### config.mk
export PLATFORM = ihp-sg13g2
export DESIGN_NAME = barrel_shift_left_pipe_flat
export DESIGN_NICKNAME = d
export VERILOG_FILES = /design/src/rtl/barrel_shift_left_pipe_if.sv /design/src/rtl/barrel_shift_left_pipe.sv /design/src/flat_wrapper.sv
export SDC_FILE = /design/constraint.sdc
export NUM_CORES = 1
export LEC_CHECK = 0
export ABC_AREA = 1
export BUFFER_PORTS_ARGS = -buffer_cell sg13g2_buf_2
export CORE_MARGIN = 35
export CORE_UTILIZATION = 56
export DETAILED_ROUTE_END_ITERATION = 16
export GPL_ROUTABILITY_DRIVEN = 0
export GPL_TIMING_DRIVEN = 1
export PLACE_DENSITY = 0.8
export SLEW_MARGIN = 20
export SYNTH_ARGS = -nofsm -noshare
export SYNTH_HDL_FRONTEND = slang
export SYNTH_SLANG_ARGS = --single-unit
### constraint.sdc
create_clock -name clk -period 0.9 [get_ports clk]
set_input_delay 0.135 -clock clk [delete_from_list [all_inputs] [get_ports clk]]
set_output_delay 0.135 -clock clk [all_outputs]
set_load 0.01 [all_outputs]
### src/rtl/barrel_shift_left_pipe_if.sv
// Handshake bundle for barrel_shift_left_pipe.
//   master : operand producer plus result consumer (drives in_*, out_ready)
//   slave  : the shifter pipeline (drives in_ready, out_valid, out_data, busy)
// Signals:
//   in_valid/in_ready   operand handshake
//   in_data, in_k       operand and shift amount (0..WIDTH-1)
//   in_rot              0 = logical left (zero fill), 1 = rotate left
//   out_valid/out_ready result handshake
//   out_data            shifted result
//   busy                any stage holds a transaction
interface barrel_shift_left_pipe_if #(
    parameter int unsigned WIDTH = 8,
    parameter int unsigned SHW   = 3
);
    logic             in_valid;
    logic             in_ready;
    logic [WIDTH-1:0] in_data;
    logic [SHW-1:0]   in_k;
    logic             in_rot;
    logic             out_valid;
    logic             out_ready;
    logic [WIDTH-1:0] out_data;
    logic             busy;

    modport master (
        output in_valid, in_data, in_k, in_rot, out_ready,
        input  in_ready, out_valid, out_data, busy
    );

    modport slave (
        input  in_valid, in_data, in_k, in_rot, out_ready,
        output in_ready, out_valid, out_data, busy
    );
endinterface

### src/rtl/barrel_shift_left_pipe.sv
// Pipelined left barrel shifter with valid/ready handshakes on both sides.
// Stage i conditionally shifts by 2^i (controlled by k[i]), so a WIDTH-bit operand
// needs SHW = log2(WIDTH) stages and emerges SHW edges after acceptance.
// Each stage has its own ready, so bubbles collapse under output backpressure.
// Ports:
//   clk    rising-edge clock
//   rst_n  asynchronous active-low reset; empties and zeroes every stage
//   bus    barrel_shift_left_pipe_if slave modport (operand in, result out, busy)
module barrel_shift_left_pipe #(
    parameter int unsigned WIDTH = 8,
    parameter int unsigned SHW   = 3   // must be log2(WIDTH)
) (
    input logic                     clk,
    input logic                     rst_n,
    barrel_shift_left_pipe_if.slave bus
);

    logic [SHW-1:0]            valid_q, valid_d;
    logic [SHW-1:0][WIDTH-1:0] data_q,  data_d;
    logic [SHW-1:0][SHW-1:0]   k_q,     k_d;
    logic [SHW-1:0]            rot_q,   rot_d;
    logic [SHW-1:0]            ready;

    // What each stage would load: the input port for stage 0, the previous stage otherwise.
    logic [SHW-1:0]            up_valid;
    logic [SHW-1:0][WIDTH-1:0] up_data;
    logic [SHW-1:0][SHW-1:0]   up_k;
    logic [SHW-1:0]            up_rot;

    // The last stage's k/rot have no consumer; they are kept for uniformity.
    logic unused_tail;
    assign unused_tail = ^{k_q[SHW-1], rot_q[SHW-1]};

    // Upper half of {x, x} << s is (x << s) | (x >> (WIDTH - s)), i.e. the rotate.
    function automatic logic [WIDTH-1:0] shift_left(input logic [WIDTH-1:0] x,
                                                    input int unsigned      s,
                                                    input logic             rot);
        logic [2*WIDTH-1:0] dbl;
        dbl = {x, x} << s;
        return rot ? dbl[2*WIDTH-1:WIDTH] : (x << s);
    endfunction

    // Ready ripples back from the consumer; a stage is free if empty or if it
    // will hand its content on this edge.
    always_comb begin
        ready          = '0;
        ready[SHW-1]   = !valid_q[SHW-1] || bus.out_ready;
        for (int i = int'(SHW) - 2; i >= 0; i--) begin
            ready[i] = !valid_q[i] || ready[i+1];
        end
    end

    always_comb begin
        up_valid[0] = bus.in_valid;
        up_data[0]  = bus.in_data;
        up_k[0]     = bus.in_k;
        up_rot[0]   = bus.in_rot;
        for (int i = 1; i < int'(SHW); i++) begin
            up_valid[i] = valid_q[i-1];
            up_data[i]  = data_q[i-1];
            up_k[i]     = k_q[i-1];
            up_rot[i]   = rot_q[i-1];
        end
    end

    always_comb begin
        valid_d = valid_q;
        data_d  = data_q;
        k_d     = k_q;
        rot_d   = rot_q;
        for (int i = 0; i < int'(SHW); i++) begin
            if (ready[i]) begin
                valid_d[i] = up_valid[i];
                // Payload is only captured from a valid upstream; bubbles leave it alone.
                if (up_valid[i]) begin
                    data_d[i] = up_k[i][i] ? shift_left(up_data[i], 32'd1 << i, up_rot[i])
                                           : up_data[i];
                    k_d[i]    = up_k[i];
                    rot_d[i]  = up_rot[i];
                end
            end
        end
    end

    always_ff @(posedge clk or negedge rst_n) begin
        if (!rst_n) begin
            valid_q <= '0;
            data_q  <= '0;
            k_q     <= '0;
            rot_q   <= '0;
        end else begin
            valid_q <= valid_d;
            data_q  <= data_d;
            k_q     <= k_d;
            rot_q   <= rot_d;
        end
    end

    assign bus.in_ready  = ready[0];
    assign bus.out_valid = valid_q[SHW-1];
    assign bus.out_data  = data_q[SHW-1];
    assign bus.busy      = |valid_q;

endmodule

### src/flat_wrapper.sv
// flat-port wrapper written by rule: the top's interface ports become plain ports
module barrel_shift_left_pipe_flat 
#(
    parameter int unsigned WIDTH = 8,
    parameter int unsigned SHW   = 3                         
)
  (clk, rst_n, bus_in_valid, bus_in_data, bus_in_k, bus_in_rot, bus_out_ready, bus_in_ready, bus_out_valid, bus_out_data, bus_busy);
  barrel_shift_left_pipe_if #(.WIDTH(WIDTH), .SHW(SHW)) bus_i ();
  input logic clk;
  input logic rst_n;
  input wire logic [$bits(bus_i.in_valid)-1:0] bus_in_valid;
  input wire logic [$bits(bus_i.in_data)-1:0] bus_in_data;
  input wire logic [$bits(bus_i.in_k)-1:0] bus_in_k;
  input wire logic [$bits(bus_i.in_rot)-1:0] bus_in_rot;
  input wire logic [$bits(bus_i.out_ready)-1:0] bus_out_ready;
  output wire logic [$bits(bus_i.in_ready)-1:0] bus_in_ready;
  output wire logic [$bits(bus_i.out_valid)-1:0] bus_out_valid;
  output wire logic [$bits(bus_i.out_data)-1:0] bus_out_data;
  output wire logic [$bits(bus_i.busy)-1:0] bus_busy;
  assign bus_i.in_valid = bus_in_valid;
  assign bus_i.in_data = bus_in_data;
  assign bus_i.in_k = bus_in_k;
  assign bus_i.in_rot = bus_in_rot;
  assign bus_i.out_ready = bus_out_ready;
  assign bus_in_ready = bus_i.in_ready;
  assign bus_out_valid = bus_i.out_valid;
  assign bus_out_data = bus_i.out_data;
  assign bus_busy = bus_i.busy;
  barrel_shift_left_pipe #(.WIDTH(WIDTH), .SHW(SHW)) u_core (.clk(clk), .rst_n(rst_n), .bus(bus_i));
endmodule
==> results of run 1 <==
## Yosys cell counts
cell      number  area [um2]
dfrbpq_1      32        1568
a21o_1         4       50.80
nand3_1       20       181.4
buf_1         10       72.58
buf_4          2       29.03
nand2b_1       5       45.36
nand2_2       20       217.7
inv_1         17       92.53
a21oi_1        7       63.50
inv_4          1       10.89
nand2_1       40       290.3
o21ai_1       25       226.8
buf_8          1       23.59
nor2_1        12       87.09
nor2_2         1       10.89
buf_2          4       36.29
## stage by stage
step	hold WS [ps]	util, %	cells
after global placement	277.7	65.90	230
after CTS	68.08	69.59	243
after global routing	75.16	70.61	247
final	90.80	70.61	247
after floorplan	216.1	-	201
after detailed placement	277.9	65.90	230
## layer usage
layer / track usage [%] / up-vias / wire [um]
Metal5: 0 / - / 0
Metal4: 0 / 0 / 182
Metal3: 5.453 / 30 / 2155
Metal2: 8.537 / 552 / 2625
Metal1: - / 756 / -
## kinds of logic after synthesis
family	after synthesis	synth area share [%]
simple gates	98	27.70
compound gates	36	11.35
buf+inv	35	8.811
flops	32	52.14
## sequential cells by signal, summed over array words and instances (netlist names)
register and flops:
u_core.k_q 3, u_core.data_q 16, u_core.bus.out_data 8, u_core.valid_q 3, u_core.rot_q 2
## final timing paths
kind / start / endpoint / depth (start not counted)
setup / recovery: u_core.valid_q[2] / u_core.data_q[7] / 8
hold / removal: bus_out_ready / u_core.valid_q[2] / 2
setup reg to reg: u_core.valid_q[2] / u_core.data_q[7] / 8
hold reg to reg: u_core.k_q[2] / u_core.k_q[2] / 2
max in group asynchronous: rst_n / u_core.bus.out_data[0] / 2
min in group asynchronous: rst_n / u_core.data_q[8] / 1
## area by class of cell
| cell class | instances | area, um2 | share of cell area, % |
|---|---|---|---|
| Clock buffer | 9 | 130.6 | 3.727 |
| Inverter | 18 | 103.4 | 2.950 |
| Multi-Input combinational cell | 134 | 1181 | 33.70 |
| Sequential cell | 32 | 1569 | 44.77 |
| Timing Repair Buffer | 54 | 520.7 | 14.86 |
## what timing repair did
item | 4_1_cts | 5_1_grt
hold buffers | 0 | 0
setup buffers | 4 | 4
gates resized for setup | 4 | 4
endpoints found under the setup margin | 3 | 22
hold endpoints to repair | 0 | 0
pin swaps | 1 | 1
## worst max-delay path, cell delays in order (launching register included)
cell	delay, ps
dfrbpq_2	200
inv_4	30
nor2_2	50
nand3_1	110
buf_4	120
buf_2	100
buf_2	100
nand3_1	50
nand2_2	60
## power by group through the flow
| stage | Combinational (W) | Clock [W] | Sequential [W] |
|---|---|---|---|
| global route | 0.000977 | 0.000742 | 0.00265 |
| global placement | 0.000812 | 0 | 0.00263 |
| finish | 0.000864 | 0.000658 | 0.00262 |
| detailed placement | 0.000836 | 0 | 0.00264 |
| floorplan | 0.000610 | 0 | 0.00258 |
| CTS | 0.000863 | 0.000684 | 0.00263 |
==> out/qor.csv, run 1 <==
stage,metric,value,unit
cells_and_area,Final Instance Area,0.003505,mm2
status,status,"complete, but fails checks",
power,leakage power figure,111.9,nW
yosys,Synth warnings,1,
clocking,"Clk Latency, worst-skew pair",210,ps
die,FP Rows,18,
drt,DRC violations left,0,
drt,average vias per placed instance,5.417,
yosys,"Avg Cell Area, Syn",14.96,um2
clocking,Worst-path clk slew,40,ps
power,P_sw,0.0009160,W
timing,final hold violations,0,
grt,first-pass GRT wire length,7718,um
drt,Routed Antenna Nets,0,
yosys,Post-Syn Nets,217,
hold_path,Hold Path Class,primary input to flip-flop,
drt,DRT Pass-1 Iters,7,
timing,Max-slew headroom,91.51,%
timing,RSZ-0062 raised after global routing,yes,
grt,initial antenna violation count,0,
cells_and_area,Layout area overhead,16.60,%
grt,grt ovf,0,
drt,routed via count,1338,
grt,GRT Total Usage,3.417,%
yosys,#FFs+latches synth,32,
timing,setup ws final,-34.25,ps
placed_design,PortBufs,26,
drt,Starting DRT DRC Count,48,
power,combinational power share,20.9,%
timing,post-layout min period,934.2,ps
critical_path,Startpoint Class,flip-flop,
clocking,CTS buffer count,9,
flow_run,Max Cap Viol,0,
timing,total negative slack,-165.3,ps
yosys,"Seq/Total Area, Yosys",52.14,%
timing,count of final setup violators,9,
die,Tap Count,0,
timing,Final Skew,4.709,ps
cells_and_area,fillcell total,252,
clocking,H-tree Lvls,3,
timing,final slew viol count,0,
power,maximum VDD drop,0.009266,V
clocking,clk buf depth,2,
power,Final Power,0.004143,W
power,Seq pwr share,63.2,%
drt,"wirelength, routed",4963,um
cells_and_area,Nets,265,
status,failing checks,negative setup slack,
cells_and_area,"commonest non-fill, non-tap cell in the layout",nand2_1,
power,Clock power frac,15.9,%
clocking,TritonCTS clock tree,built,
grt,vias in the first global route,1301,
cells_and_area,share of cells above drive strength 1,28.34,%
clocking,Root Buffer,buf_4,
power,Power Density,1182,mW/mm2
placed_design,Placed Area,0.003271,mm2
placed_design,Final HPWL DP,3958,um
yosys,Syn Std Cell Area,0.003006,mm2
die,Die Footprint,0.02053,mm2
timing,max-fanout violation count,0,
timing,Max Freq,1070,MHz
critical_path,Crit path arrival time,1030,ps
power,switching share of power,22.11,%
clocking,clock tree sinks,32,
die,die width,143.3,um
critical_path,crit path max fanout,6,
placed_design,Place WS,7.088,ps
critical_path,Crit Path Class,flip-flop to flip-flop,
critical_path,endpoint class of the critical path,flip-flop,
die,Core ar.,0.004964,mm2
critical_path,Worst R2R Setup Slack,-30,ps
yosys,Mapped Cells,201,
timing,Final Cycle Share,103.8,%
die,Initial Util,60.56,%
cells_and_area,diode count,0,
yosys,synth unique cells,16,
cells_and_area,most frequent cells in the layout,"nand2_1, buf_2, dfrbpq_1, o21ai_1, nand2_2",
die,Vert. Die Dim,143.3,um
drt,drt wl/cell,20.09,um
critical_path,required time worst endpoint,990,ps
power,Cell Int Power,0.003227,W
grt,largest net degree at the start of global routing,9,
timing,Slew @ Worst Pin,212.8,ps
die,num ports,27,
(Power assumes the default switching activity.)
==> inputs of run 2 (changes only) <==
ABC_AREA = 0   (was 1)
CORE_UTILIZATION = 55   (was 56)
==> out/qor.csv, run 2 <==
stage,metric,value,unit,change
power,Power Density,1268,mW/mm2,was 1182 mW/mm2
timing,Final Skew,4.699,ps,was 4.709 ps
critical_path,endpoint class of the critical path,primary output,,was flip-flop
placed_design,Final HPWL DP,3600,um,was 3958 um
cells_and_area,"commonest non-fill, non-tap cell in the layout",mux2_1,,was nand2_1
grt,GRT Total Usage,3.084,%,was 3.417%
critical_path,crit path max fanout,2,,was 6
drt,"wirelength, routed",4404,um,was 4963 um
yosys,Yosys top cell by area,dfrbpq_1,,unchanged
timing,final slew viol count,0,,unchanged
die,num ports,27,,unchanged
timing,RSZ-0062 raised after global routing,yes,,unchanged
critical_path,Crit path arrival time,840,ps,was 1030 ps
cells_and_area,Layout area overhead,21.27,%,was 16.60%
power,switching share of power,19.07,%,was 22.11%
timing,post-layout min period,977.4,ps,was 934.2 ps
die,die width,141.1,um,was 143.3 um
yosys,synth cell count leaders,"mux2_1, dfrbpq_1, buf_1",,"was nand2_1, dfrbpq_1, o21ai_1"
drt,average vias per placed instance,5.411,,was 5.417
timing,setup ws final,-77.44,ps,was -34.25 ps
power,Clock power frac,18.3,%,was 15.9%
grt,initial antenna violation count,0,,unchanged
timing,Max Freq,1023,MHz,was 1070 MHz
cells_and_area,Final Instance Area,0.003373,mm2,was 0.003505 mm2
power,Cell Int Power,0.003461,W,was 0.003227 W
timing,Max-slew headroom,91.37,%,was 91.51%
yosys,post-synth top area share,56.36,%,was 52.14%
power,P_sw,0.0008155,W,was 0.0009160 W
clocking,"Clk Latency, worst-skew pair",220,ps,was 210 ps
die,Core ar.,0.004834,mm2,was 0.004964 mm2
yosys,synth unique cells,14,,was 16
clocking,Root Buffer,buf_4,,unchanged
clocking,TritonCTS clock tree,built,,unchanged
timing,count of final setup violators,20,,was 9
drt,Metal3 wire length,2027,um,was 2155 um
yosys,#FFs+latches synth,32,,unchanged
flow_run,Max Cap Viol,0,,unchanged
power,combinational power share,20.3,%,was 20.9%
critical_path,Crit Path Class,flip-flop to primary output,,was flip-flop to flip-flop
cells_and_area,most frequent cells in the layout,"mux2_1, buf_2, dfrbpq_1, buf_1, buf_4",,"was nand2_1, buf_2, dfrbpq_1, o21ai_1, nand2_2"
placed_design,Placed Area,0.003081,mm2,was 0.003271 mm2
drt,DRC violations left,0,,unchanged
drt,drt wl/cell,25.17,um,was 20.09 um
power,leakage power figure,120.9,nW,was 111.9 nW
yosys,Synth warnings,1,,unchanged
drt,Starting DRT DRC Count,16,,was 48
die,Tap Count,0,,unchanged
drt,wire length on Metal4,7,um,was 182 um
grt,vias in the first global route,1035,,was 1301
yosys,most frequent cell after synthesis,mux2_1,,was nand2_1
cells_and_area,Reg with most FFs,u_core.data_q,,unchanged
cells_and_area,Nets,186,,was 265
drt,Routed Antenna Nets,0,,unchanged
status,failing checks,negative setup slack,,unchanged
power,Final Power,0.004276,W,was 0.004143 W
clocking,Hold Buf Count CTS,0,,unchanged
yosys,Mapped Cells,123,,was 201
drt,WL Metal2,2369,um,was 2625 um
status,status,"complete, but fails checks",,unchanged
clocking,H-tree Lvls,3,,unchanged
yosys,"Avg Cell Area, Syn",22.61,um2,was 14.96 um2
drt,routed via count,947,,was 1338
clocking,clock tree sinks,32,,unchanged
yosys,Synth area leaders,"dfrbpq_1, mux2_1, buf_1",,"was dfrbpq_1, nand2_1, o21ai_1"
placed_design,PortBufs,26,,unchanged
cells_and_area,Final Core Density,69.78,%,was 70.61%
die,Vert. Die Dim,141.1,um,was 143.3 um
die,Die Footprint,0.01991,mm2,was 0.02053 mm2
timing,final hold violations,0,,unchanged
timing,Final Cycle Share,108.6,%,was 103.8%
die,FP Rows,18,,unchanged
yosys,Post-Syn Nets,139,,was 217
yosys,"Seq/Total Area, Yosys",56.36,%,was 52.14%
clocking,Worst-path clk slew,40,ps,about the same
yosys,Syn Std Cell Area,0.002781,mm2,was 0.003006 mm2
grt,grt ovf,0,,unchanged
grt,first-pass GRT wire length,6674,um,was 7718 um
drt,DRT Pass-1 Iters,2,,was 7
cells_and_area,diode count,0,,unchanged
clocking,CTS buffer count,9,,unchanged
power,Seq pwr share,61.4,%,was 63.2%
cells_and_area,share of cells above drive strength 1,30.29,%,was 28.34%
grt,largest net degree at the start of global routing,9,,unchanged
die,Initial Util,57.55,%,was 60.56%
drt,uppermost layer routed,Metal4,,unchanged
clocking,clk buf depth,2,,unchanged
cells_and_area,max FFs per register,16,,unchanged
hold_path,Hold Path Class,primary input to flip-flop,,unchanged
critical_path,required time worst endpoint,760,ps,was 990 ps
critical_path,Startpoint Class,flip-flop,,unchanged
yosys,leading register cell type out of synthesis,dfrbpq_1,,unchanged
power,maximum VDD drop,0.004278,V,was 0.009266 V
timing,Slew @ Worst Pin,216.5,ps,was 212.8 ps
timing,max-fanout violation count,0,,unchanged
timing,final hold slack,103.5,ps,was 90.80 ps
cells_and_area,fillcell total,202,,was 252
[run 2: cell types whose count changed in the layout (fill, tap and decap cells not counted), sizes merged]
cell	change
a21o	-4
a21oi	-7
buf	+2
inv	-10
mux2	+46
nand2	-57
nand2b	-2
nand3	-13
nand3b	+1
nor2	-13
o21ai	-17
or2	+1
or3	+1
[run 2: worst max-delay path, stage by stage, from the launching register on]
cell and delay, ps:
dfrbpq_2 190, nand3b_1 110, buf_2 110, or2_2 140, buf_8 80
[run 2: final timing paths]
path	slack, ps	start	end	cells past startpoint
hold reg to reg	320	u_core.bus.out_data[7]	u_core.bus.out_data[7]	1
hold / removal	100	bus_in_valid	u_core.valid_q[0]	2
setup / recovery	-80	u_core.valid_q[1]	bus_in_ready	4
min in group asynchronous	140	rst_n	u_core.k_q[5]	1
setup reg to reg	-50	u_core.valid_q[1]	u_core.data_q[14]	7
max in group asynchronous	470	rst_n	u_core.data_q[2]	2
[run 2: timing repair]
action,CTS,global route
setup endpoints to repair,19,23
hold endpoints to repair,0,0
cloned,0,0
setup buffers,1,5
pin swaps,2,4
resized for setup,3,11
[run 2: kinds of logic (layout without fill, tap and decap cells)]
| logic type | count (synthesis) | after routing | synth area share, % |
|---|---|---|---|
| multiplexers | 46 | 46 | 30.07 |
| AO/OA/AOI/OAI | 8 | 8 | 2.609 |
| buffers and inverters | 21 | 73 | 5.610 |
| flip-flops | 32 | 32 | 56.36 |
| AND/OR/NAND/NOR | 16 | 16 | 5.349 |
[run 2: per-stage QoR]
step                worst slack (ps)  cells  TNS (ps)
floorplan                     -28.10    123    -271.5
global placement              -38.06    153    -177.6
detailed placement            -85.72    153    -666.2
CTS                           -78.87    170    -766.4
global route                  -135.1    175     -2001
finish                        -77.44    175    -732.7
[run 2: power groups by stage]
stage	clock (W)	sequential, W	combinational (W)
3_5_place_dp	0	0.00265	0.000843
3_3_place_gp	0	0.00264	0.000825
4_1_cts	0.000802	0.00263	0.000854
5_1_grt	0.000853	0.00267	0.000940
6_report	0.000784	0.00263	0.000866
2_1_floorplan	0	0.00258	0.000617
[run 2: layout make-up]
class / count / area (um2) / share of cell area, %
Timing Repair Buffer: 49 / 511.7 / 15.17
Multi-Input combinational cell: 70 / 1065 / 31.58
Clock buffer: 16 / 181.4 / 5.379
Sequential cell: 32 / 1571 / 46.58
Inverter: 8 / 43.55 / 1.291
[run 2: per-layer routing]
| metal | track usage, % | vias to the layer above |
|---|---|---|
| Metal2 | 7.081 | 396 |
| Metal1 | - | 548 |
| Metal5 | 0 | - |
| Metal4 | 0 | 0 |
| Metal3 | 5.416 | 3 |
==> inputs of run 3 (changes only) <==
RECOVER_POWER = 25   (was not set)
REMOVE_ABC_BUFFERS = 1   (was not set)
==> out/qor.csv, run 3 (synthesis results as in run 2) <==
stage,metric,value,unit,change
status,status,"complete, but fails checks",,unchanged
status,failing checks,negative setup slack,,unchanged
timing,Max-slew headroom,90.80,%,was 91.37%
drt,drt wl/cell,28.43,um,was 25.17 um
timing,post-layout min period,992.7,ps,was 977.4 ps
die,Tap Count,0,,unchanged
cells_and_area,most frequent cells in the layout,"mux2_1, dfrbpq_1, buf_2, buf_1, buf_4",,"was mux2_1, buf_2, dfrbpq_1, buf_1, buf_4"
cells_and_area,Final Core Density,67.53,%,was 69.78%
cells_and_area,share of cells above drive strength 1,27.71,%,was 30.29%
clocking,H-tree Lvls,3,,unchanged
timing,Slew @ Worst Pin,230.7,ps,was 216.5 ps
cells_and_area,FF/Latch Area,0.001569,mm2,was 0.001571 mm2
clocking,TritonCTS clock tree,built,,unchanged
die,Vert. Die Dim,141.1,um,unchanged
timing,final hold violations,0,,unchanged
cells_and_area,Nets,184,,was 186
timing,count of final setup violators,22,,was 20
die,FP Rows,18,,unchanged
die,Core ar.,0.004834,mm2,unchanged
placed_design,Place WS,-12.11,ps,was -85.72 ps
grt,initial antenna violation count,0,,unchanged
placed_design,Placed Area,0.003101,mm2,was 0.003081 mm2
critical_path,Crit Path Class,flip-flop to primary output,,unchanged
critical_path,Crit path arrival time,860,ps,was 840 ps
drt,"wirelength, routed",4720,um,was 4404 um
cells_and_area,diode count,0,,unchanged
drt,WL Metal2,2629,um,was 2369 um
timing,Final Cycle Share,110.3,%,was 108.6%
drt,DRT Pass-1 Iters,3,,was 2
hold_path,Hold Path Class,primary input to flip-flop,,unchanged
cells_and_area,max FFs per register,16,,unchanged
timing,Max Freq,1007,MHz,was 1023 MHz
critical_path,endpoint class of the critical path,primary output,,unchanged
critical_path,crit path max fanout,2,,unchanged
placed_design,PortBufs,26,,unchanged
timing,Final Skew,5.113,ps,was 4.699 ps
clocking,Root Buffer,buf_4,,unchanged
cells_and_area,fillcell total,218,,was 202
timing,final slew viol count,0,,unchanged
power,Power Density,1270,mW/mm2,was 1268 mW/mm2
drt,wire length on Metal4,16,um,was 7 um
timing,RSZ-0062 raised after global routing,yes,,unchanged
grt,grt ovf,0,,unchanged
grt,vias in the first global route,1059,,was 1035
drt,average vias per placed instance,5.831,,was 5.411
power,leakage power figure,122.0,nW,was 120.9 nW
die,num ports,27,,unchanged
cells_and_area,multi-input logic area,0.001061,mm2,was 0.001065 mm2
drt,Metal3 wire length,2074,um,was 2027 um
grt,GRT Total Usage,3.364,%,was 3.084%
flow_run,Max Cap Viol,0,,unchanged
cells_and_area,Layout area overhead,17.35,%,was 21.27%
critical_path,required time worst endpoint,760,ps,about the same
drt,Routed Antenna Nets,0,,unchanged
drt,Starting DRT DRC Count,39,,was 16
critical_path,Startpoint Class,flip-flop,,unchanged
timing,max-fanout violation count,0,,unchanged
cells_and_area,Final Instance Area,0.003264,mm2,was 0.003373 mm2
cells_and_area,"commonest non-fill, non-tap cell in the layout",mux2_1,,unchanged
clocking,clock tree sinks,32,,unchanged
grt,largest net degree at the start of global routing,9,,unchanged
placed_design,Final HPWL DP,3789,um,was 3600 um
clocking,CTS buffer count,9,,unchanged
clocking,clk buf depth,2,,unchanged
die,die width,141.1,um,unchanged
cells_and_area,Reg with most FFs,u_core.data_q,,unchanged
timing,total negative slack,-1003,ps,was -732.7 ps
drt,DRC violations left,0,,unchanged
grt,first-pass GRT wire length,7293,um,was 6674 um
timing,setup ws final,-92.74,ps,was -77.44 ps
die,Initial Util,57.55,%,unchanged
clocking,"Clk Latency, worst-skew pair",210,ps,was 220 ps
clocking,Hold Buf Count CTS,0,,unchanged
clocking,Worst-path clk slew,30,ps,was 40 ps
power,maximum VDD drop,0.005391,V,was 0.004278 V
die,Die Footprint,0.01991,mm2,unchanged
drt,routed via count,968,,was 947
-- run 3: cell count changes in the layout (fill, tap and decap cells not counted), sizes merged --
cell,previous run,this run
buf,65,56
-- run 3: final cells by class --
cell class / instances / area share [%]
multi-input cells: 70 / 32.52
flip-flops and latches: 32 / 48.08
inverters: 8 / 1.334
clock buffers: 9 / 4.002
repair buffers: 47 / 14.06
-- run 3: worst max-delay path, stage by stage, from the launching register on --
cell and delay [ps]:
dfrbpq_2 190, nand3b_1 120, buf_2 110, or2_2 150
buf_8 90
-- run 3: worst paths after layout --
kind                                              from                      to  slack [ps]  depth (start not counted)
worst max register to register       u_core.valid_q[2]           u_core.k_q[2]         -80                          6
worst max-delay path                 u_core.valid_q[2]            bus_in_ready         -90                          4
worst min register to register  u_core.bus.out_data[1]  u_core.bus.out_data[1]         320                          1
max in group asynchronous                        rst_n        u_core.data_q[0]         250                          3
min in group asynchronous                        rst_n  u_core.bus.out_data[3]         250                          1
worst min-delay path                      bus_in_valid       u_core.valid_q[0]          90                          2
-- run 3: where the power goes --
| part | internal [W] | switching [W] | total [W] |
|---|---|---|---|
| Combinational | 0.000532 | 0.000314 | 0.000847 |
| Sequential | 0.00245 | 0.000173 | 0.00262 |
| Clock | 0.000365 | 0.000315 | 0.000680 |
-- run 3: per-stage QoR --
stage	instances	power [W]	hold WS, ps
2_1_floorplan	110	0.003118	231.8
5_1_grt	166	0.004336	80.19
6_report	166	0.004146	92.89
3_3_place_gp	153	0.003457	304.0
3_5_place_dp	153	0.003498	308.7
4_1_cts	164	0.004198	85.07
-- run 3: per-layer routing --
metal | part of all wire (%) | vias up | GRT usage (%)
Metal4 | 0.34 | 0 | 0
Metal5 | 0 | - | 0
Metal3 | 44 | 2 | 5.576
Metal2 | 56 | 428 | 8.145
Metal1 | - | 538 | -
-- run 3: what timing repair did --
item	in CTS	in global routing
setup buffers	2	2
pin swaps	0	2
gates resized for setup	4	1
endpoints found under the setup margin	9	23
